## config.mk

```make
export PLATFORM = ihp-sg13g2
export DESIGN_NAME = key_debounce_multi
export DESIGN_NICKNAME = d
export VERILOG_FILES = /design/src/rtl/key_debounce_multi.sv
export SDC_FILE = /design/constraint.sdc
export NUM_CORES = 1
export LEC_CHECK = 0
export ABC_AREA = 1
export BUFFER_PORTS_ARGS = -buffer_cell sg13g2_buf_2
export CELL_PAD_IN_SITES_DETAIL_PLACEMENT = 1
export CELL_PAD_IN_SITES_GLOBAL_PLACEMENT = 1
export CORE_MARGIN = 20
export CORE_UTILIZATION = 42
export CTS_CLUSTER_SIZE = 8
export DETAILED_ROUTE_END_ITERATION = 8
export PLACE_DENSITY = 0.78
export REMOVE_ABC_BUFFERS = 1
export SLEW_MARGIN = 10
export SYNTH_ARGS = -nofsm -noshare
export SYNTH_HDL_FRONTEND = slang
export SYNTH_SLANG_ARGS = --single-unit
```

## constraint.sdc

```tcl
create_clock -name i_clk -period 6.97 [get_ports i_clk]
set_input_delay 0.3485 -clock i_clk [delete_from_list [all_inputs] [get_ports i_clk]]
set_output_delay 0.3485 -clock i_clk [all_outputs]
set_load 0.03 [all_outputs]
```

## src/rtl/key_debounce_multi.sv

```systemverilog
`default_nettype none
`timescale 1ns/1ps
// ============================================================================
// Module   : key_debounce_multi
// Purpose  : Multi-channel key debouncer. Each channel synchronises a raw
//            key pin and normalises its polarity. A change is accepted only
//            after DEB_CYCLES+1 consecutive matching samples. The channel then
//            produces a debounced level and one-cycle press, release and
//            long-press strobes.
// Ports    : i_clk          system clock
//            i_reset        asynchronous active-high reset
//            i_key          raw key pins, polarity set by ACTIVE_LOW
//            o_key_level    debounced state, 1 = pressed
//            o_key_press    one-cycle strobe on accepted press
//            o_key_release  one-cycle strobe on accepted release
//            o_key_long     one-cycle strobe LONG_CYCLES into a held press
// Revision : 1.0  initial release
// ============================================================================
module key_debounce_multi #(
    parameter int CH_NUM      = 4,
    parameter int DEB_CYCLES  = 1000000,
    parameter int LONG_CYCLES = 50000000,
    parameter int CNT_W       = 26,
    parameter int ACTIVE_LOW  = 1
) (
    input  logic              i_clk,
    input  logic              i_reset,
    input  logic [CH_NUM-1:0] i_key,
    output logic [CH_NUM-1:0] o_key_level,
    output logic [CH_NUM-1:0] o_key_press,
    output logic [CH_NUM-1:0] o_key_release,
    output logic [CH_NUM-1:0] o_key_long
);

    // Per-channel state encoding
    localparam logic [1:0] c_ST_IDLE      = 2'd0;
    localparam logic [1:0] c_ST_PRESS_CHK = 2'd1;
    localparam logic [1:0] c_ST_PRESSED   = 2'd2;
    localparam logic [1:0] c_ST_REL_CHK   = 2'd3;

    localparam logic [CNT_W-1:0] c_CNT_ONE  = CNT_W'(1);
    localparam logic [CNT_W-1:0] c_DEB_LAST = CNT_W'(DEB_CYCLES - 1);
    // LONG_CYCLES==0 disables the long strobe. The terminal value is then
    // never used, so park it at zero rather than underflowing.
    localparam logic [CNT_W-1:0] c_LONG_LAST =
        (LONG_CYCLES == 0) ? '0 : CNT_W'(LONG_CYCLES - 1);
    localparam logic c_LONG_EN = (LONG_CYCLES != 0);
    // Pin level of a released key. The synchroniser resets to it, so reset
    // release can never look like a press edge.
    localparam logic c_PIN_IDLE = (ACTIVE_LOW != 0);

    for (genvar g = 0; g < CH_NUM; g++) begin : g_ch
        logic             r_sync1;
        logic             r_sync2;
        logic             w_p;
        logic [1:0]       r_state;
        logic [1:0]       w_state_nxt;
        logic [CNT_W-1:0] r_dcnt;
        logic [CNT_W-1:0] w_dcnt_nxt;
        logic [CNT_W-1:0] r_hcnt;
        logic [CNT_W-1:0] w_hcnt_nxt;
        logic             r_long_done;
        logic             w_long_done_nxt;
        logic             r_level;
        logic             w_level_nxt;
        logic             r_press;
        logic             w_press_nxt;
        logic             r_release;
        logic             w_release_nxt;
        logic             r_long;
        logic             w_long_nxt;
        logic             w_deb_done;
        logic             w_enter_hold;
        logic             w_hold_nxt;

        // Normalised key: 1 = pressed, regardless of pin polarity
        assign w_p        = r_sync2 ^ c_PIN_IDLE;
        assign w_deb_done = (r_dcnt == c_DEB_LAST);

        // ---------------------------------------------------------------
        // State register: synchroniser, FSM, counters and output strobes
        // ---------------------------------------------------------------
        always_ff @(posedge i_clk or posedge i_reset) begin
            if (i_reset) begin
                r_sync1     <= c_PIN_IDLE;
                r_sync2     <= c_PIN_IDLE;
                r_state     <= c_ST_IDLE;
                r_dcnt      <= '0;
                r_hcnt      <= '0;
                r_long_done <= 1'b0;
                r_level     <= 1'b0;
                r_press     <= 1'b0;
                r_release   <= 1'b0;
                r_long      <= 1'b0;
            end else begin
                r_sync1     <= i_key[g];
                r_sync2     <= r_sync1;
                r_state     <= w_state_nxt;
                r_dcnt      <= w_dcnt_nxt;
                r_hcnt      <= w_hcnt_nxt;
                r_long_done <= w_long_done_nxt;
                r_level     <= w_level_nxt;
                r_press     <= w_press_nxt;
                r_release   <= w_release_nxt;
                r_long      <= w_long_nxt;
            end
        end

        // ---------------------------------------------------------------
        // Next-state logic and debounce counter
        // ---------------------------------------------------------------
        always_comb begin
            w_state_nxt = r_state;
            w_dcnt_nxt  = r_dcnt;
            case (r_state)
                c_ST_IDLE: begin
                    if (w_p) begin
                        w_state_nxt = c_ST_PRESS_CHK;
                        w_dcnt_nxt  = '0;
                    end
                end
                c_ST_PRESS_CHK: begin
                    if (!w_p) begin
                        // Bounce: drop back without any strobe
                        w_state_nxt = c_ST_IDLE;
                    end else if (w_deb_done) begin
                        w_state_nxt = c_ST_PRESSED;
                    end else begin
                        w_dcnt_nxt = r_dcnt + c_CNT_ONE;
                    end
                end
                c_ST_PRESSED: begin
                    if (!w_p) begin
                        w_state_nxt = c_ST_REL_CHK;
                        w_dcnt_nxt  = '0;
                    end
                end
                c_ST_REL_CHK: begin
                    if (w_p) begin
                        // Release bounce: resume the held press
                        w_state_nxt = c_ST_PRESSED;
                    end else if (w_deb_done) begin
                        w_state_nxt = c_ST_IDLE;
                    end else begin
                        w_dcnt_nxt = r_dcnt + c_CNT_ONE;
                    end
                end
                default: begin
                    w_state_nxt = c_ST_IDLE;
                    w_dcnt_nxt  = '0;
                end
            endcase
        end

        // ---------------------------------------------------------------
        // Output logic: level, strobes and the hold/long-press tracking
        // ---------------------------------------------------------------
        always_comb begin
            w_enter_hold  = (r_state == c_ST_PRESS_CHK) &&
                            (w_state_nxt == c_ST_PRESSED);
            w_hold_nxt    = (w_state_nxt == c_ST_PRESSED) ||
                            (w_state_nxt == c_ST_REL_CHK);
            w_press_nxt   = w_enter_hold;
            w_release_nxt = (r_state == c_ST_REL_CHK) &&
                            (w_state_nxt == c_ST_IDLE);
            // Level stays 1 through release checking, so it only tracks
            // accepted transitions.
            w_level_nxt   = w_hold_nxt;

            // Hold counter restarts on every accepted press and saturates
            // at its terminal value, so it can never wrap.
            w_hcnt_nxt = r_hcnt;
            if (w_enter_hold) begin
                w_hcnt_nxt = '0;
            end else if (w_hold_nxt && c_LONG_EN && (r_hcnt != c_LONG_LAST)) begin
                w_hcnt_nxt = r_hcnt + c_CNT_ONE;
            end

            // The strobe is registered together with the hold count that
            // reaches the terminal value, so both are visible in the same cycle.
            // long_done is ignored on entry because it belongs to the
            // previous press.
            w_long_nxt = c_LONG_EN && w_hold_nxt &&
                         (w_hcnt_nxt == c_LONG_LAST) &&
                         (w_enter_hold || !r_long_done);

            if (w_enter_hold) begin
                w_long_done_nxt = w_long_nxt;
            end else begin
                w_long_done_nxt = r_long_done | w_long_nxt;
            end
        end

        assign o_key_level[g]   = r_level;
        assign o_key_press[g]   = r_press;
        assign o_key_release[g] = r_release;
        assign o_key_long[g]    = r_long;
    end

endmodule
`default_nettype wire

```

## ihp-sg13g2_excerpts/config.mk

```make
# Some lines of ihp-sg13g2/config.mk
# The design's config.mk overrides what is set with ?=.
export DONT_USE_CELLS += \
sg13g2_lgcp_1 \
sg13g2_sighold \
sg13g2_slgcp_1 \
sg13g2_dfrbp_2
export IO_PLACER_V ?= Metal2
export IO_PLACER_H ?= Metal3
export MIN_ROUTING_LAYER    ?= Metal2
export MAX_ROUTING_LAYER    ?= Metal5
```

## ihp-sg13g2_excerpts/tech.lef

```lef
# Some lines of ihp-sg13g2/lef/sg13g2_tech.lef
LAYER Metal1
  TYPE ROUTING ;
  DIRECTION HORIZONTAL ;
  PITCH 0.42 ;
  WIDTH 0.16 ;
END Metal1
LAYER Metal2
  TYPE ROUTING ;
  DIRECTION VERTICAL ;
  PITCH 0.48 ;
  WIDTH 0.20 ;
END Metal2
LAYER Metal3
  TYPE ROUTING ;
  DIRECTION HORIZONTAL ;
  PITCH 0.42 ;
  WIDTH 0.20 ;
END Metal3
LAYER Metal4
  TYPE ROUTING ;
  DIRECTION VERTICAL ;
  PITCH 0.48 ;
  WIDTH 0.20 ;
END Metal4
LAYER Metal5
  TYPE ROUTING ;
  DIRECTION HORIZONTAL ;
  PITCH 0.42 ;
  WIDTH 0.20 ;
END Metal5
# Some lines of ihp-sg13g2/lef/sg13g2_stdcell.lef
SITE CoreSite
  CLASS CORE ;
  SIZE 0.48 BY 3.78 ;
END CoreSite
```

## ihp-sg13g2_excerpts/setRC.tcl

```tcl
# Some lines of ihp-sg13g2/setRC.tcl
# kohm/um and pF/um, for estimates until the routed wires are extracted.
set_layer_rc -layer Metal2 -resistance 2.53519E-03 -capacitance 1.69121E-04
set_layer_rc -layer Metal3 -resistance 1.54329E-03 -capacitance 1.82832E-04
set_layer_rc -layer Metal4 -resistance 6.31424E-04 -capacitance 1.66454E-04
set_layer_rc -layer Metal5 -resistance 6.84051E-04 -capacitance 8.57431E-05
set_wire_rc -signal -resistance 2.07259E-03 -capacitance 1.73072E-04
set_wire_rc -clock -resistance 2.48603E-03 -capacitance 1.44812E-04
```

## ihp-sg13g2_excerpts/cells.lib

```liberty
/* Parts of the Liberty data used for synthesis and timing (excerpt, values as in the source). It
   holds, for a selection of cell families, the type with the most instances after synthesis of the
   first run. Some cells of the worst setup path after synthesis of the first run are included. Some
   of that path's arcs have their delay table, in full. Further tables are examples, with their
   first few index points only. Everything else is left out. */
/* ihp-sg13g2/lib/sg13g2_stdcell_typ_1p20V_25C.lib */
library (sg13g2_stdcell_typ_1p20V_25C) {
  delay_model : table_lookup;
  capacitive_load_unit (1,pf);
  leakage_power_unit : "1pW";
  time_unit : "1ns";
  voltage_unit : "1V";
  nom_temperature : 25;
  nom_voltage : 1.2;
  operating_conditions (sg13g2_stdcell_typ_1p20V_25C) {
    process : 1;
    temperature : 25;
    voltage : 1.2;
  }
  lu_table_template (TIMING_DELAY_7x7ds1) {
    variable_1 : input_net_transition;
    variable_2 : total_output_net_capacitance;
  }
  power_lut_template (passive_POWER_7x1ds1) {
    variable_1 : input_transition_time;
  }
  cell (sg13g2_a21oi_2) {
    area : 14.5152;
    pin (Y) {
      direction : "output";
      function : "!((A1*A2)+B1)";
      timing () {
        related_pin : "A2";
        timing_sense : negative_unate;
        timing_type : combinational;
        cell_rise (TIMING_DELAY_7x7ds1) {
          index_1 ("0.0186, 0.0966, 0.174, 0.3294, 0.6408, 1.263, 2.5074");
          index_2 ("0.001, 0.0468, 0.078, 0.1296, 0.216, 0.36, 0.6");
          values ( \
            "0.0509954, 0.185723, 0.276053, 0.425305, 0.674506, 1.09062, 1.78287", \
            "0.0785486, 0.218856, 0.309313, 0.458601, 0.708429, 1.12431, 1.81796", \
            "0.0945351, 0.246691, 0.338073, 0.487466, 0.737381, 1.15398, 1.84574", \
            "0.115043, 0.29586, 0.39299, 0.545452, 0.796008, 1.21197, 1.90491", \
            "0.139365, 0.374467, 0.487033, 0.653668, 0.913164, 1.33236, 2.02566", \
            "0.166534, 0.485578, 0.62723, 0.82579, 1.11708, 1.55978, 2.26214", \
            "0.203125, 0.633946, 0.824522, 1.08217, 1.43557, 1.9471, 2.70491" \
          );
        }
      }
    }
    pin (A1) {
      direction : "input";
      capacitance : 0.00581304;
    }
    pin (A2) {
      direction : "input";
      capacitance : 0.00608028;
    }
    pin (B1) {
      direction : "input";
      capacitance : 0.00564011;
    }
  }
  cell (sg13g2_dfrbpq_1) {
    area : 48.9888;
    cell_leakage_power : 510.516;
    pin (Q) {
      direction : "output";
      function : "IQ";
    }
    pin (CLK) {
      direction : "input";
      capacitance : 0.00276968;
      internal_power () {
        rise_power (passive_POWER_7x1ds1) {
          index_1 ("0.0186, 0.0966");
          values ( \
            "0.0110468, 0.0106605" \
          );
        }
      }
    }
    pin (D) {
      direction : "input";
      capacitance : 0.00141962;
    }
    pin (RESET_B) {
      direction : "input";
      capacitance : 0.00508666;
    }
    ff (IQ,IQN) {
      clear : "RESET_B'";
      clocked_on : "CLK";
      next_state : "D";
    }
  }
  cell (sg13g2_inv_1) {
    area : 5.4432;
    cell_leakage_power : 63.0032;
    pin (Y) {
      direction : "output";
      function : "!(A)";
    }
    pin (A) {
      direction : "input";
      capacitance : 0.00286745;
    }
  }
  cell (sg13g2_nand2_1) {
    area : 7.2576;
    cell_leakage_power : 81.2456;
    pin (Y) {
      direction : "output";
      function : "!(A*B)";
    }
    pin (A) {
      direction : "input";
      capacitance : 0.00288593;
    }
    pin (B) {
      direction : "input";
      capacitance : 0.00297812;
    }
  }
  cell (sg13g2_nand2_2) {
    area : 10.8864;
    pin (Y) {
      direction : "output";
      function : "!(A*B)";
      timing () {
        related_pin : "A";
        timing_sense : negative_unate;
        timing_type : combinational;
        cell_fall (TIMING_DELAY_7x7ds1) {
          index_1 ("0.0186, 0.0966, 0.174, 0.3294, 0.6408, 1.263, 2.5074");
          index_2 ("0.001, 0.0468, 0.078, 0.1296, 0.216, 0.36, 0.6");
          values ( \
            "0.027759, 0.128487, 0.194985, 0.3049, 0.488909, 0.795165, 1.30555", \
            "0.0486642, 0.169885, 0.237191, 0.347275, 0.531201, 0.837848, 1.34838", \
            "0.0604594, 0.205843, 0.277278, 0.388975, 0.572965, 0.879277, 1.39052", \
            "0.0763355, 0.262417, 0.345925, 0.467489, 0.655471, 0.962134, 1.4726", \
            "0.099341, 0.346731, 0.452737, 0.598365, 0.809961, 1.12933, 1.64114", \
            "0.131764, 0.467953, 0.607116, 0.796369, 1.05556, 1.42464, 1.97195", \
            "0.178595, 0.631576, 0.82412, 1.07624, 1.41814, 1.88283, 2.53313" \
          );
        }
      }
    }
    pin (A) {
      direction : "input";
      capacitance : 0.00559162;
    }
    pin (B) {
      direction : "input";
      capacitance : 0.00571313;
    }
  }
  cell (sg13g2_nor2_1) {
    area : 7.2576;
    cell_leakage_power : 82.9235;
    pin (Y) {
      direction : "output";
      function : "!(A+B)";
    }
    pin (A) {
      direction : "input";
      capacitance : 0.00304068;
    }
    pin (B) {
      direction : "input";
      capacitance : 0.00291906;
    }
  }
  cell (sg13g2_nor2_2) {
    area : 10.8864;
    pin (Y) {
      direction : "output";
      function : "!(A+B)";
      timing () {
        related_pin : "B";
        timing_sense : negative_unate;
        timing_type : combinational;
        cell_rise (TIMING_DELAY_7x7ds1) {
          index_1 ("0.0186, 0.0966, 0.174, 0.3294, 0.6408, 1.263, 2.5074");
          index_2 ("0.001, 0.0234, 0.039, 0.0648, 0.108, 0.18, 0.3");
          values ( \
            "0.0310609, 0.0993172, 0.144975, 0.219761, 0.344584, 0.552478, 0.899323", \
            "0.0515849, 0.133242, 0.179925, 0.255235, 0.380412, 0.588677, 0.935714", \
            "0.062146, 0.161613, 0.212425, 0.289809, 0.415365, 0.623506, 0.970105", \
            "0.0767924, 0.204997, 0.266687, 0.354271, 0.486423, 0.696637, 1.04305", \
            "0.0960221, 0.26652, 0.346924, 0.456857, 0.612191, 0.839146, 1.19266", \
            "0.121341, 0.34647, 0.454533, 0.599503, 0.797765, 1.07213, 1.46405", \
            "0.153764, 0.45101, 0.594452, 0.790402, 1.05603, 1.41106, 1.90204" \
          );
        }
      }
    }
    pin (A) {
      direction : "input";
      capacitance : 0.00580332;
    }
    pin (B) {
      direction : "input";
      capacitance : 0.00560432;
    }
  }
}
```

[Word level (Yosys, flattened, before mapping)]
Index checks and enable logic that the tools add are counted.
Operators by class
  add/sub/neg operators: 8
  equal/unequal tests: 48
  mux-type cells: 64
  bitwise logic cells: 4
  reduce and logical (&&, ||, !) cells: 44
Operators by type and width (count)
  $mux 26: 28
  $pmux 26 s4: 4
  $add 26x1->26 const B: 8
  $eq 26x20->1 const B: 4
  $eq 26x26->1 const B: 4
  $ne 26x26->1 const B: 4
  $mux 2: 24
  $eq 2x2->1 const B: 16
  $ne 2x2->1 const B: 16
  $pmux 2 s4: 4
  $logic_and 1x1->1: 20
  $logic_not 2->1: 8
  $reduce_and 4->1: 4
  $eq 2x1->1 const B: 4
  $logic_or 1x1->1: 8
  $logic_not 1->1: 4
  $mux 1: 4
  $or 1x1->1: 4
Storage, ports and cells
  bits in registers: 244
  input bits: 6

[Longest topological paths before layout]
Gate-level depths: netlist of the first run.
  word-level depth: 14
  depth in mapped cells: 25
  mapped depth without buffers: 23

[Least setup slack after synthesis of the first run]
OpenSTA, ideal clock, no wires.
  path kind: flip-flop to flip-flop
  start point: register g_ch[0].r_dcnt[1]
  end point: register g_ch[0].r_long_done
  data arrival time: 2.088 ns
  required time: 6.852 ns
  slack: 4.764 ns
  stages on the path, launching flop included: 21
  buffers on the path: 2
  period minus slack after synthesis: 2.206 ns
  cells stage by stage: dfrbpq_1 -> nand2_2 -> nor2_2 -> nand2_2 -> nor2_2 -> nand3_1 -> buf_4 -> nand2_2 -> nand3_1 -> nor3_2 -> nand4_1 -> buf_4 -> nor3_2 -> nand2_2 -> nor2b_2 -> nand4_1 -> nor2_2 -> nand3_1 -> a21oi_2 -> nand3_1 -> nand2_1
Between the ends
  longest elaborated chain between the ends: 14
  elaborated cells on any way between the ends: 19
  those cells by class: eq/ne: 4; mux: 8; bitwise: 1; reduce/logical: 6
Ends and longest elaborated chain
  from (decl): RTL line 58  | logic [CNT_W-1:0] r_dcnt;
  from (signal assigned): RTL line 99  | r_dcnt <= w_dcnt_nxt;
  $eq 26x20->1 *: RTL line 78  | assign w_deb_done = (r_dcnt == c_DEB_LAST);
  $mux 2, on equally long branches: RTL line 142, 126
  $mux 2, on equally long branches: RTL line 139, 123
  $pmux 2 s4 *: RTL line 115  | case (r_state)
  $eq 2x2->1, on equally long branches: RTL line 160, 161, 162
  $logic_or 1x1->1: RTL line 161  | w_hold_nxt = (w_state_nxt == c_ST_PRESSED) ||
  $logic_and 1x1->1: RTL line 175  | end else if (w_hold_nxt && c_LONG_EN && (r_hcnt != c_LONG_LAST)) begin
  $mux 26: RTL line 175
  $mux 26 *: RTL line 173  | if (w_enter_hold) begin
  via g_ch[0].w_hcnt_nxt[25]: RTL line 61  | logic [CNT_W-1:0] w_hcnt_nxt;
  $eq 26x26->1 *: RTL line 184  | (w_hcnt_nxt == c_LONG_LAST) &&
  $logic_and 1x1->1 *: RTL line 183  | w_long_nxt = c_LONG_EN && w_hold_nxt &&
  $logic_and 1x1->1 *: RTL line 184
  $or 1x1->1: RTL line 190  | w_long_done_nxt = r_long_done | w_long_nxt;
  $mux 1 *: RTL line 187  | if (w_enter_hold) begin
  via g_ch[0].w_long_done_nxt: RTL line 63  | logic w_long_done_nxt;
  to (signal assigned): RTL line 101  | r_long_done <= w_long_done_nxt;
  to (decl): RTL line 62  | logic r_long_done;
The timed path passes the listed nets; every way through them passes the cells marked *.
A chain may end at the register's enable or synchronous reset.

[Final worst setup path of the first run]
  start point: register g_ch[3].r_dcnt[17]
  end point: register g_ch[3].r_long_done
Between the ends
  longest elaborated chain between the ends: 14
  elaborated cells on any way between the ends: 19
  those cells by class: eq/ne: 4; mux: 8; bitwise: 1; reduce/logical: 6
Ends and longest elaborated chain (RTL line)
  from (decl): 58
  from (signal assigned): 99
  $eq 26x20->1 *: 78
  $mux 2, on equally long branches: 142, 126
  $mux 2, on equally long branches: 139, 123
  $pmux 2 s4 *: 115
  $eq 2x2->1, on equally long branches: 160, 161, 162
  $logic_or 1x1->1: 161
  $logic_and 1x1->1: 175
  $mux 26: 175
  $mux 26 *: 173
  via g_ch[3].w_hcnt_nxt[22]: 61
  $eq 26x26->1 *: 184
  $logic_and 1x1->1 *: 183
  $logic_and 1x1->1 *: 184
  $or 1x1->1: 190
  $mux 1 *: 187
  via g_ch[3].w_long_done_nxt: 63
  to (signal assigned): 101
  to (decl): 62
Marked as above.

[Cells and area after synthesis of the first run, for the excerpt's cell types]
Instances and area
  inv_1: count 279, area of all instances 1518.7 µm²
  dfrbpq_1: count 240, area of all instances 11757.3 µm²
  nand2_1: count 225, area of all instances 1633.0 µm²
  nor2_1: count 208, area of all instances 1509.6 µm²
  nor2_2: count 20, area of all instances 217.7 µm²
  nand2_2: count 12, area of all instances 130.6 µm²
  a21oi_2: count 2, area of all instances 29.0 µm²
  types not in the excerpt (25): count 623, area of all instances 6011.0 µm²
  total: count 1609, area of all instances 22806.9 µm²

[Worst setup path after synthesis of the first run, arc by arc]
OpenSTA, ideal clock, no wires.
Launch
  path kind: flip-flop to flip-flop
  launch clock arrival: 0.0000 ns
Arcs
  dfrbpq_1: arc CLK to Q, edge in and out rise to rise, input slew 0.0000 ns, fanout 4, load 0.0152 pF, cell delay 0.1887 ns
  nand2_2: arc B to Y, edge in and out rise to fall, input slew 0.0717 ns, fanout 2, load 0.0088 pF, cell delay 0.0684 ns
  nor2_2: arc A to Y, edge in and out fall to rise, input slew 0.0454 ns, fanout 3, load 0.0117 pF, cell delay 0.0805 ns
  nand2_2: arc A to Y, edge in and out rise to fall, input slew 0.0701 ns, fanout 2, load 0.0077 pF, cell delay 0.0582 ns
  nor2_2: arc B to Y, edge in and out fall to rise, input slew 0.0442 ns, fanout 6, load 0.0183 pF, cell delay 0.0939 ns
  nand3_1: arc B to Y, edge in and out rise to fall, input slew 0.0953 ns, fanout 1, load 0.0036 pF, cell delay 0.0952 ns
  buf_4: arc A to X, edge in and out fall to fall, input slew 0.0622 ns, fanout 4, load 0.0140 pF, cell delay 0.0924 ns
  nand2_2: arc A to Y, edge in and out fall to rise, input slew 0.0273 ns, fanout 2, load 0.0058 pF, cell delay 0.0298 ns
  nand3_1: arc A to Y, edge in and out rise to fall, input slew 0.0311 ns, fanout 4, load 0.0142 pF, cell delay 0.1297 ns
  nor3_2: arc C to Y, edge in and out fall to rise, input slew 0.1406 ns, fanout 3, load 0.0088 pF, cell delay 0.1156 ns
  nand4_1: arc A to Y, edge in and out rise to fall, input slew 0.1082 ns, fanout 1, load 0.0036 pF, cell delay 0.1074 ns
  buf_4: arc A to X, edge in and out fall to fall, input slew 0.0898 ns, fanout 4, load 0.0162 pF, cell delay 0.1073 ns
  nor3_2: arc C to Y, edge in and out fall to rise, input slew 0.0297 ns, fanout 5, load 0.0176 pF, cell delay 0.1251 ns
  nand2_2: arc A to Y, edge in and out rise to fall, input slew 0.1455 ns, fanout 2, load 0.0083 pF, cell delay 0.0780 ns
  nor2b_2: arc A to Y, edge in and out fall to rise, input slew 0.0582 ns, fanout 4, load 0.0123 pF, cell delay 0.0767 ns
  nand4_1: arc A to Y, edge in and out rise to fall, input slew 0.0744 ns, fanout 4, load 0.0171 pF, cell delay 0.2081 ns
  nor2_2: arc B to Y, edge in and out fall to rise, input slew 0.2209 ns, fanout 4, load 0.0124 pF, cell delay 0.1214 ns
  nand3_1: arc A to Y, edge in and out rise to fall, input slew 0.1019 ns, fanout 1, load 0.0060 pF, cell delay 0.1037 ns
  a21oi_2: arc A2 to Y, edge in and out fall to rise, input slew 0.0860 ns, fanout 2, load 0.0043 pF, cell delay 0.0850 ns
  nand3_1: arc A to Y, edge in and out rise to fall, input slew 0.0496 ns, fanout 2, load 0.0057 pF, cell delay 0.0834 ns
  nand2_1: arc A to Y, edge in and out fall to rise, input slew 0.0755 ns, fanout 1, load 0.0014 pF, cell delay 0.0395 ns
At the end point
  data arrival time: 2.0880 ns
  required time: 6.8516 ns
  slack: 4.7636 ns

==> impl_metrics.env, run 1 <==
export IMPL_status="complete, no violations"
export IMPL_ys_ff_latch=240
export IMPL_drtAntennaViolNets=0
export IMPL_critical_path_top_delay_family="simple AND/OR/NAND/NOR gates"
export IMPL_die_y_um=273
export IMPL_final_max_slew_viol_count=0
export IMPL_min_path_type="primary input to flop"
export IMPL_synth_cells=1609
export IMPL_rrSetupSlack_ps=4150
export IMPL_drc=0
export IMPL_ys_types=32
export IMPL_antenna_cells=0
export IMPL_fanout_violations=0
export IMPL_skew_ps=11.2
export IMPL_min_period_over_period_pct=40.5
export IMPL_hold_depth=2
export IMPL_power_switching_uw=459
export IMPL_htreeDepth=3
export IMPL_drv_cap=0
export IMPL_dp_cells=1640
export IMPL_final_nets=1687
export IMPL_netlist_area_um2=22800
export IMPL_p_int_uw=2660
export IMPL_reg2reg_to="g_ch[3].r_long_done"
export IMPL_busiest_layer="Metal2"
export IMPL_slowest_stage="nand4_1"
export IMPL_gr_total_overflow=0
export IMPL_rows=60
export IMPL_crit_chain="nand2_1 > nor2_1 > nand2_1 > nor2_1 > nand2_2 > nand2_1 > nand3_1 > nor3_2 > nand4_1 > nor3_2 > nand4_1 > nor3_2 > nand2_1 > a21oi_2 > nor2b_1 > nand3_1 > a21oi_1"
export IMPL_use_metal2_pct=18.5
export IMPL_fmax_mhz=354
export IMPL_grt_max_degree=9
export IMPL_reg2reg_depth=17
export IMPL_worst_path_stages=17
export IMPL_clock_tree_buffer_depth=3
export IMPL_cts_buffers_inserted=39
export IMPL_yosysTopAreaCell="dfrbpq_1"
export IMPL_cts_resized=0
export IMPL_hold_end="g_ch[2].r_sync1"
export IMPL_drtIter0Drc=381
export IMPL_clk_pin_slew_ps=30
export IMPL_switching_share_pct=14.7
export IMPL_hold_viol=0
export IMPL_ys_flop_type="dfrbpq_1"
export IMPL_power_frac_seq_pct=60.8
export IMPL_core_area_um2=52800
export IMPL_cp_end_kind="flop"
export IMPL_grt_pass1_wl_um=67800
export IMPL_worst_ep_required_time_ps=7130
export IMPL_path_class="flop to flop"
export IMPL_routed_via_count=10377
export IMPL_grt_pass1_vias=11065
export IMPL_synth_top_area_share_pct=51.6
export IMPL_ioPinCount=22
export IMPL_start_kind="flop"
export IMPL_syn_to_final_growth_pct=8.10
export IMPL_muxShareOfSynthArea_pct=0
export IMPL_synth_simple_gate_area_share_pct=31.8
export IMPL_synth_avg_cell_area_um2=14.2
export IMPL_dieArea_um2=74500
export IMPL_leakage_uw=1.70
export IMPL_synth_compound_area_share_pct=7.06
export IMPL_setup_tns_final_ps=0
export IMPL_synthTopCellsByArea="dfrbpq_1 (52%), nand2_1 (7.2%), inv_1 (6.7%)"
export IMPL_period_needed_ps=2820
export IMPL_io_buffers=21
export IMPL_start_util_pct=43.2
export IMPL_antenna_found_initial=0
export IMPL_tap_cells=0
export IMPL_cellPowerDensity_nw_per_um2=127
export IMPL_yosysSeqAreaShare_pct=51.6
export IMPL_insertion_delay_ps=300
export IMPL_die_w_um=273
export IMPL_critPathBufInv=0
export IMPL_wl_per_cell_um=24.3
export IMPL_dp_hpwl_um=31700
export IMPL_cts_root_buf="buf_8"
export IMPL_synth_comb_area_leader="simple AND/OR/NAND/NOR gates"
export IMPL_worstHoldStart="i_key[2]"
export IMPL_critPathMaxFanout=7
export IMPL_clkPwrFrac_pct=37.3
export IMPL_setup_violations=0
export IMPL_cts_tree="done"
export IMPL_post_drt_via_cell_ratio=6.17
export IMPL_timing_rr_start="g_ch[3].r_dcnt[17]"
export IMPL_ir_drop_mv=2.89
export IMPL_grt_total_usage_pct=7.29
export IMPL_drive_above_1_share_pct=6.78
export IMPL_grtUsagemetal3_pct=11.4
export IMPL_place_congestion=0.460
export IMPL_fin_cells=1681
export IMPL_cp_slowest_stage_delay_ps=290
export IMPL_wl_um=40900
export IMPL_nFillCells=3721
export IMPL_dr_pass1_iters=4
export IMPL_cts_hold_buf=0
export IMPL_critical_path_most_common_cell="nand2_1"
export IMPL_slew_headroom_pct=83.2
export IMPL_pwr_share_comb_pct=1.9
export IMPL_synth_xor_area_share_pct=0.891
export IMPL_rsz0062_at_grt="no"
export IMPL_yosysWarnings=1
export IMPL_clock_sinks=240
export IMPL_post_cts_setup_buffers=0
export IMPL_tightest_slew_ps=422
export IMPL_arrival_ps=2990
export IMPL_use_metal4_pct=0
## power groups by stage
stage               clock [µW]  sequential [µW]  combinational [µW]
CTS                       1180             1900                61.5
detailed placement           0             1910                60.4
global route              1230             1900                68.5
global placement             0             1910                58.7
floorplan                    0             1930                38.8
finish                    1170             1900                60.1
## worst register-to-register path: cells and delay by family (launching register included)
| family | cells | stage delay [ps] |
|---|---|---|
| AO/OA/AOI/OAI | 2 | 190 |
| flip-flops | 1 | 210 |
| AND/OR/NAND/NOR | 15 | 2280 |
## final cells by class
class	instances	area [µm²]	area share, %
sequential	240	11800	47.7
multi-input combinational	1036	9060	36.7
clock buffer	41	1660	6.75
inverter	284	1550	6.31
timing repair buffer	80	619	2.51
## layout by cell type (no fill, tap or decap), types with 4 or more instances in the layout
master    count
xnor2_1       8
xor2_1        6
buf_16       32
nand2b_1     18
buf_1        59
o21ai_1      88
nand3b_1     10
buf_8         9
nor4_1       30
nor2_1      208
nor2b_1      26
buf_2        21
nor3_1      114
a21oi_1      75
nand2_1     225
nor2_2       20
inv_2         5
dfrbpq_1    240
nand2_2      12
a221oi_1      4
nor3_2        9
nand3_1     112
and2_1       12
inv_1       279
nand4_1      45
## cells in the mapped netlist, types with 2 or more instances
library cell,n
inv_1,279
dfrbpq_1,240
nand2_1,225
nor2_1,208
nor3_1,114
nand3_1,112
o21ai_1,88
a21oi_1,75
nand4_1,45
buf_1,36
nor4_1,30
nor2b_1,26
nor2_2,20
nand2b_1,18
and2_1,12
nand2_2,12
nand3b_1,10
nor3_2,9
xnor2_1,8
buf_2,6
xor2_1,6
buf_4,5
inv_2,5
a221oi_1,4
a22oi_1,3
and3_1,3
nor2b_2,3
a21oi_2,2
buf_8,2
## flip-flops by register name, indices dropped and copies added, names as in the netlist
register          flops
g_ch.r_hcnt         104
g_ch.r_level          4
g_ch.r_release        4
g_ch.r_state          4
g_ch.r_long_done      4
g_ch.r_long           4
g_ch.r_press          4
g_ch.r_sync2          4
g_ch.r_dcnt         104
g_ch.r_sync1          4
## how the worst max path moves through the flow
| stage | startpoint | end | slack [ps] |
|---|---|---|---|
| after global placement | g_ch[3].r_dcnt[16] | g_ch[3].r_long | 4310 |
| after detailed placement | g_ch[3].r_dcnt[3] | g_ch[3].r_long_done | 4140 |
| after global routing | g_ch[3].r_dcnt[17] | g_ch[3].r_long_done | 3790 |
| final | g_ch[3].r_dcnt[17] | g_ch[3].r_long_done | 4150 |
| after CTS | g_ch[3].r_dcnt[17] | g_ch[3].r_long_done | 4130 |
| after floorplan | i_reset | g_ch[0].r_dcnt[0] | 2360 |
## cell families (layout without fill, tap and decap cells)
group | after synthesis | count (layout)
compound gates | 173 | 173
xor+xnor | 14 | 14
buf+inv | 333 | 405
flops | 240 | 240
simple gates | 849 | 849
## metrics by stage
stage | hold slack (ps) | power (µW) | utilization [%] | cell area [µm²] | setup slack (ps)
global route | 122 | 3200 | 46.7 | 24700 | 3790
floorplan | 184 | 1970 | - | 22400 | 2360
global placement | 184 | 1970 | 43.5 | 23000 | 4310
finish | 163 | 3130 | 46.7 | 24700 | 4150
CTS | 132 | 3140 | 46.7 | 24700 | 4130
detailed placement | 185 | 1970 | 43.5 | 23000 | 4140
## per-layer routing
layer	up-vias	wire (µm)	share of wire, %
Metal1	5522	-	-
Metal2	4775	23000	56
Metal3	80	17500	43
Metal4	0	480	1.2
Metal5	-	0	0
(Power assumes the default switching activity.)
==> run 2, diff against run 1 <==
ABC_AREA = 0   (was 1)
PLACE_DENSITY = 0.79   (was 0.78)
clock period = 2.35 ns   (was 6.97 ns; I/O delays follow)
==> run 2 against run 1 <==
Compared with the run above: sequential power rose to 2.9 times the previous value; highest routed layer is now Metal5; clock power rose to 3.0 times the previous value; clock skew fell by 2.6 ps; largest power group unchanged; maximum frequency rose by 26%; register-to-register slack worse by 4000 ps.
==> impl_metrics.env, run 2 <==
export IMPL_status="complete, no violations"
export IMPL_final_nets=1628
export IMPL_yosysWarnings=1
export IMPL_place_congestion=0.466
export IMPL_grt_total_usage_pct=7.17
export IMPL_path_class="flop to flop"
export IMPL_dp_cells=1573
export IMPL_start_util_pct=42.9
export IMPL_multiInputGateArea_um2=11300
export IMPL_drv_cap=0
export IMPL_gr_total_overflow=0
export IMPL_tap_cells=0
export IMPL_min_path_type="flop to flop"
export IMPL_antenna_cells=0
export IMPL_skew_ps=8.52
export IMPL_grt_pass1_wl_um=72500
export IMPL_die_w_um=283
export IMPL_power_uw=9240
export IMPL_arrival_ps=2410
export IMPL_clock_sinks=240
export IMPL_critPathMaxFanout=6
export IMPL_rsz0062_at_grt="no"
export IMPL_netlist_area_um2=24800
export IMPL_clock_tree_buffer_depth=3
export IMPL_drc=0
export IMPL_post_drt_via_cell_ratio=6.85
export IMPL_cts_buffers_inserted=39
export IMPL_final_max_slew_viol_count=0
export IMPL_dieArea_um2=80200
export IMPL_synth_cells=1606
export IMPL_ioPinCount=22
export IMPL_hold_viol=0
export IMPL_slew_headroom_pct=84.8
export IMPL_io_buffers=21
export IMPL_design_area_um2=26300
export IMPL_start_kind="flop"
export IMPL_cts_root_buf="buf_8"
export IMPL_setup_violations=0
export IMPL_placed_cell_area_um2=24500
export IMPL_core_area_um2=57800
export IMPL_antenna_found_initial=0
export IMPL_period_needed_ps=2240
export IMPL_fmax_mhz=447
export IMPL_yosysSeqAreaShare_pct=47.3
export IMPL_yosysTopAreaCell="dfrbpq_1"
export IMPL_htreeDepth=3
export IMPL_drtAntennaViolNets=0
export IMPL_drtIter0Drc=409
export IMPL_synthTopCellsByArea="dfrbpq_1 (47%), nor2_1 (4.8%), o21ai_1 (4.3%)"
export IMPL_cellPowerDensity_nw_per_um2=351
export IMPL_drive_above_1_share_pct=5.12
export IMPL_synth_avg_cell_area_um2=15.5
export IMPL_yosys_top_cells_count="dfrbpq_1 (240), nor2_1 (164), buf_1 (131)"
export IMPL_final_cell_mix="dfrbpq_1 (240), nor2_1 (164), nand2_1 (124), o21ai_1 (117), buf_1 (106)"
export IMPL_wl_per_cell_um=27.4
export IMPL_worst_slack_ps=111
export IMPL_mostFrequentLayoutCell="dfrbpq_1"
export IMPL_min_period_over_period_pct=95.3
export IMPL_synth_top_area_share_pct=47.3
export IMPL_dp_hpwl_um=33000
export IMPL_fin_cells=1622
export IMPL_tightest_slew_ps=381
export IMPL_synth_most_common_cell="dfrbpq_1"
export IMPL_routed_via_count=11118
export IMPL_nFillCells=3935
export IMPL_ys_ff_latch=240
export IMPL_syn_to_final_growth_pct=5.86
export IMPL_clk_pin_slew_ps=30
export IMPL_die_y_um=283
export IMPL_worst_ep_required_time_ps=2520
export IMPL_leakage_uw=1.94
export IMPL_ys_types=33
export IMPL_dp_slack_ps=181
export IMPL_ys_flop_type="dfrbpq_1"
export IMPL_top_regs="g_ch.r_dcnt x104, g_ch.r_hcnt x104"
export IMPL_insertion_delay_ps=300
export IMPL_grt_max_degree=9
export IMPL_wl_um=44400
export IMPL_grt_pass1_vias=11547
export IMPL_rows=63
export IMPL_cp_end_kind="flop"
export IMPL_fanout_violations=0
export IMPL_ir_drop_mv=5.79
export IMPL_cts_tree="done"
export IMPL_dr_pass1_iters=4
export IMPL_seqCellArea_um2=11800
run 2: cell count changes after synthesis, moves of 33 or more:
| cell | before | now |
|---|---|---|
| nor2_1 | 208 | 164 |
| nand4_1 | 45 | 84 |
| inv_1 | 279 | 90 |
| xor2_1 | 6 | 52 |
| nand3_1 | 112 | 77 |
| buf_1 | 36 | 131 |
| nand2_1 | 225 | 124 |
| nor3_1 | 114 | 81 |
| a21o_1 | 1 | 75 |
run 2: worst paths after layout:
check	from	to	slack [ps]	depth (start not counted)
hold reg to reg	g_ch[3].r_sync1	g_ch[3].r_sync2	190	0
max in group asynchronous	i_reset	g_ch[2].r_dcnt[19]	1410	5
min in group asynchronous	i_reset	g_ch[1].r_dcnt[16]	290	3
hold / removal	g_ch[3].r_sync1	g_ch[3].r_sync2	190	0
setup / recovery	g_ch[3].r_dcnt[23]	g_ch[3].r_long_done	110	9
setup reg to reg	g_ch[3].r_dcnt[23]	g_ch[3].r_long_done	110	9
run 2: cell families (layout without fill, tap and decap cells):
| logic type | count (synthesis) | count (layout) | synth area share [%] |
|---|---|---|---|
| flops | 240 | 240 | 47.3 |
| buf+inv | 252 | 268 | 7.22 |
| compound gates | 260 | 260 | 10.9 |
| xor+xnor | 85 | 85 | 4.97 |
| simple gates | 753 | 753 | 28.4 |
| mux | 16 | 16 | 1.17 |
run 2: what timing repair did:
| action | in CTS | in global routing |
|---|---|---|
| resized for setup | 0 | 0 |
| hold buffers | 4 | 0 |
| setup endpoints to repair | 0 | 2 |
| endpoints found under the hold margin | 4 | 0 |
| setup buffers | 0 | 4 |
run 2: critical path: stages (launching register included):
cell      delay, ps
dfrbpq_1        200
nor4_1          190
nand4_1         280
nor4_2          280
mux2_1          280
inv_1           140
nand4_1         280
mux2_1          200
or4_1           180
a21oi_1          80
run 2: per-layer routing:
layer | global-route usage [%] | up-vias | routed length (µm)
Metal1 | - | 5739 | -
Metal2 | 18.3 | 5230 | 24700
Metal3 | 11.0 | 147 | 18900
Metal4 | 0.107 | 2 | 829
Metal5 | 0 | - | 2
run 2: cell type report:
class / instances / area share, %
flip-flops and latches: 240 / 44.7
multi-input cells: 1114 / 42.9
repair buffers: 137 / 4.16
clock buffers: 41 / 6.33
inverters: 90 / 1.86
run 2: power by group:
part / switching (µW) / internal (µW) / total (µW)
clock network: 1200 / 2260 / 3460
registers: 27.2 / 5570 / 5590
logic: 140 / 53.8 / 194
run 2: stage by stage:
step | util [%] | hold slack (ps) | setup TNS [ps]
final | 45.5 | 193 | 0
after global routing | 45.5 | 196 | 0
after CTS | 45.4 | 194 | 0
after detailed placement | 42.4 | 186 | 0
after global placement | 42.4 | 185 | 0
after floorplan | - | 168 | -488030
==> run 3, diff against run 2 <==
ABC_AREA = 1   (was 0)
PLACE_DENSITY = 0.8   (was 0.79)
==> run 3 against run 2 <==
Compared with the run above: the flow now finishes with violations (setup timing); routed wire length grew 4.9%; via count grew 2.3%; critical path depth grew 13; critical path type unchanged; critical endpoint is now g_ch[2].r_long_done; highest routed layer is now Metal4.
==> impl_metrics.env, run 3 (synthesis results as in run 1) <==
export IMPL_status="finished with violations"
export IMPL_violations="setup timing"
export IMPL_crit_path_end="g_ch[2].r_long_done"
export IMPL_syn_to_final_growth_pct=18.0
export IMPL_clock_tree_buffer_depth=3
export IMPL_gr_total_overflow=0
export IMPL_arrival_ps=2590
export IMPL_clkPwrFrac_pct=37.3
export IMPL_start_util_pct=43.2
export IMPL_cts_root_buf="buf_8"
export IMPL_period_needed_ps=2420
export IMPL_leakage_uw=1.55
export IMPL_cts_tree="done"
export IMPL_setup_tns_final_ps=-122
export IMPL_htreeDepth=3
export IMPL_reg2reg_depth=22
export IMPL_grt_pass1_wl_um=73300
export IMPL_design_area_um2=26900
export IMPL_drive_above_1_share_pct=16.8
export IMPL_insertion_delay_ps=300
export IMPL_start_kind="flop"
export IMPL_switching_share_pct=14.9
export IMPL_fmax_mhz=413
export IMPL_dr_pass1_iters=4
export IMPL_die_y_um=273
export IMPL_rsz0062_at_grt="yes"
export IMPL_antenna_found_initial=0
export IMPL_drtIter0Drc=446
export IMPL_final_cell_mix="inv_1 (256), buf_1 (233), dfrbpq_1 (208), nor2_1 (175), nand2_1 (171)"
export IMPL_timing_rr_start="g_ch[2].r_dcnt[16]"
export IMPL_place_congestion=0.463
export IMPL_wl_um=46600
export IMPL_tap_cells=0
export IMPL_cellPowerDensity_nw_per_um2=346
export IMPL_slew_headroom_pct=84.1
export IMPL_p_int_uw=7920
export IMPL_die_w_um=273
export IMPL_mostFrequentLayoutCell="inv_1"
export IMPL_fin_cells=1880
export IMPL_drv_cap=0
export IMPL_placed_cell_area_um2=23700
export IMPL_hold_viol=0
export IMPL_fin_hold_ws_ps=192
export IMPL_tightest_slew_ps=399
export IMPL_ir_drop_mv=5.54
export IMPL_dieArea_um2=74500
export IMPL_startpoint="g_ch[2].r_dcnt[16]"
export IMPL_post_drt_via_cell_ratio=6.05
export IMPL_top_regs="g_ch.r_dcnt x104, g_ch.r_hcnt x104"
export IMPL_min_path_type="flop to flop"
export IMPL_fanout_violations=0
export IMPL_grt_total_usage_pct=7.98
export IMPL_dp_hpwl_um=34000
export IMPL_core_area_um2=52800
export IMPL_clock_sinks=240
export IMPL_routed_via_count=11376
export IMPL_nFillCells=3699
export IMPL_post_route_util_pct=51.0
export IMPL_clk_pin_slew_ps=30
export IMPL_final_max_slew_viol_count=0
export IMPL_rrSetupSlack_ps=-70
export IMPL_reg2reg_to="g_ch[2].r_long_done"
export IMPL_dp_cells=1743
export IMPL_grt_pass1_vias=11667
export IMPL_pwr_share_comb_pct=2.2
export IMPL_antenna_cells=0
export IMPL_path_class="flop to flop"
export IMPL_min_period_over_period_pct=103
export IMPL_grt_max_degree=9
export IMPL_critPathMaxFanout=3
export IMPL_worst_slack_ps=-71.4
export IMPL_cts_buffers_inserted=39
export IMPL_cp_end_kind="flop"
export IMPL_wl_per_cell_um=24.8
export IMPL_power_switching_uw=1390
export IMPL_drc=0
export IMPL_rows=60
export IMPL_skew_ps=13.3
export IMPL_worst_ep_required_time_ps=2520
export IMPL_drtAntennaViolNets=0
export IMPL_final_nets=1886
export IMPL_power_frac_seq_pct=60.5
export IMPL_setup_violations=2
export IMPL_io_buffers=21
export IMPL_ioPinCount=22
[run 3: worst min-delay path by stage]
| stage | slack, ps | endpoint | cells after the start | from |
|---|---|---|---|---|
| after floorplan | 170 | g_ch[0].r_sync1 | 1 | i_key[0] |
| after global placement | 190 | g_ch[1].r_sync2 | 0 | g_ch[1].r_sync1 |
| after detailed placement | 180 | g_ch[1].r_sync2 | 0 | g_ch[1].r_sync1 |
| final | 190 | g_ch[1].r_sync2 | 0 | g_ch[1].r_sync1 |
| after CTS | 190 | g_ch[1].r_sync2 | 0 | g_ch[1].r_sync1 |
| after global routing | 190 | g_ch[1].r_sync2 | 0 | g_ch[1].r_sync1 |
[run 3: critical path, stage by stage (launching register included)]
cell	delay, ps
dfrbpq_2	190
nand2_2	80
inv_4	40
nand4_1	120
buf_1	110
nor2_2	80
nand2_2	70
nand2_2	40
nand3_1	100
buf_1	100
nor3_2	90
nand4_1	130
buf_2	130
nor3_2	110
nand4_1	110
buf_2	110
nor2b_2	80
nand2_2	60
nand2_1	40
nand3_1	120
nor3_2	150
nand3_1	160
nand2_1	70
[run 3: through the flow]
| step | setup slack (ps) | total power [µW] |
|---|---|---|
| CTS | 3.19 | 9340 |
| detailed placement | -124 | 5860 |
| global route | -240 | 9530 |
| global placement | -28.8 | 5850 |
| floorplan | -2030 | 5840 |
| finish | -71.4 | 9320 |
[run 3: layout make-up]
class                      count  area (µm²)  area share (%)
timing repair buffer         279        2150            8.00
inverter                     284        1610            6.00
sequential                   240       11800            43.9
clock buffer                  41        1660            6.18
multi-input combinational   1036        9660            35.9
[run 3: power by group through the flow]
stage | combinational (µW) | sequential, µW | clock [µW]
6_report | 202 | 5640 | 3470
2_1_floorplan | 115 | 5730 | 0
5_1_grt | 227 | 5640 | 3660
3_5_place_dp | 189 | 5670 | 0
4_1_cts | 196 | 5630 | 3510
3_3_place_gp | 182 | 5670 | 0
[run 3: what timing repair did]
action | CTS | global route
hold endpoints to repair | 4 | 0
resized for setup | 34 | 168
pin swaps | 24 | 87
hold buffers | 4 | 0
setup buffers | 40 | 57
gates cloned | 0 | 0
endpoints found under the setup margin | 8 | 37
[run 3: metal layers]
layer,share of wire [%],wire length [µm],track usage (%)
Metal3,40,18600,11.9
Metal5,0,0,0
Metal4,2.1,964,0.0580
Metal2,58,27000,20.8
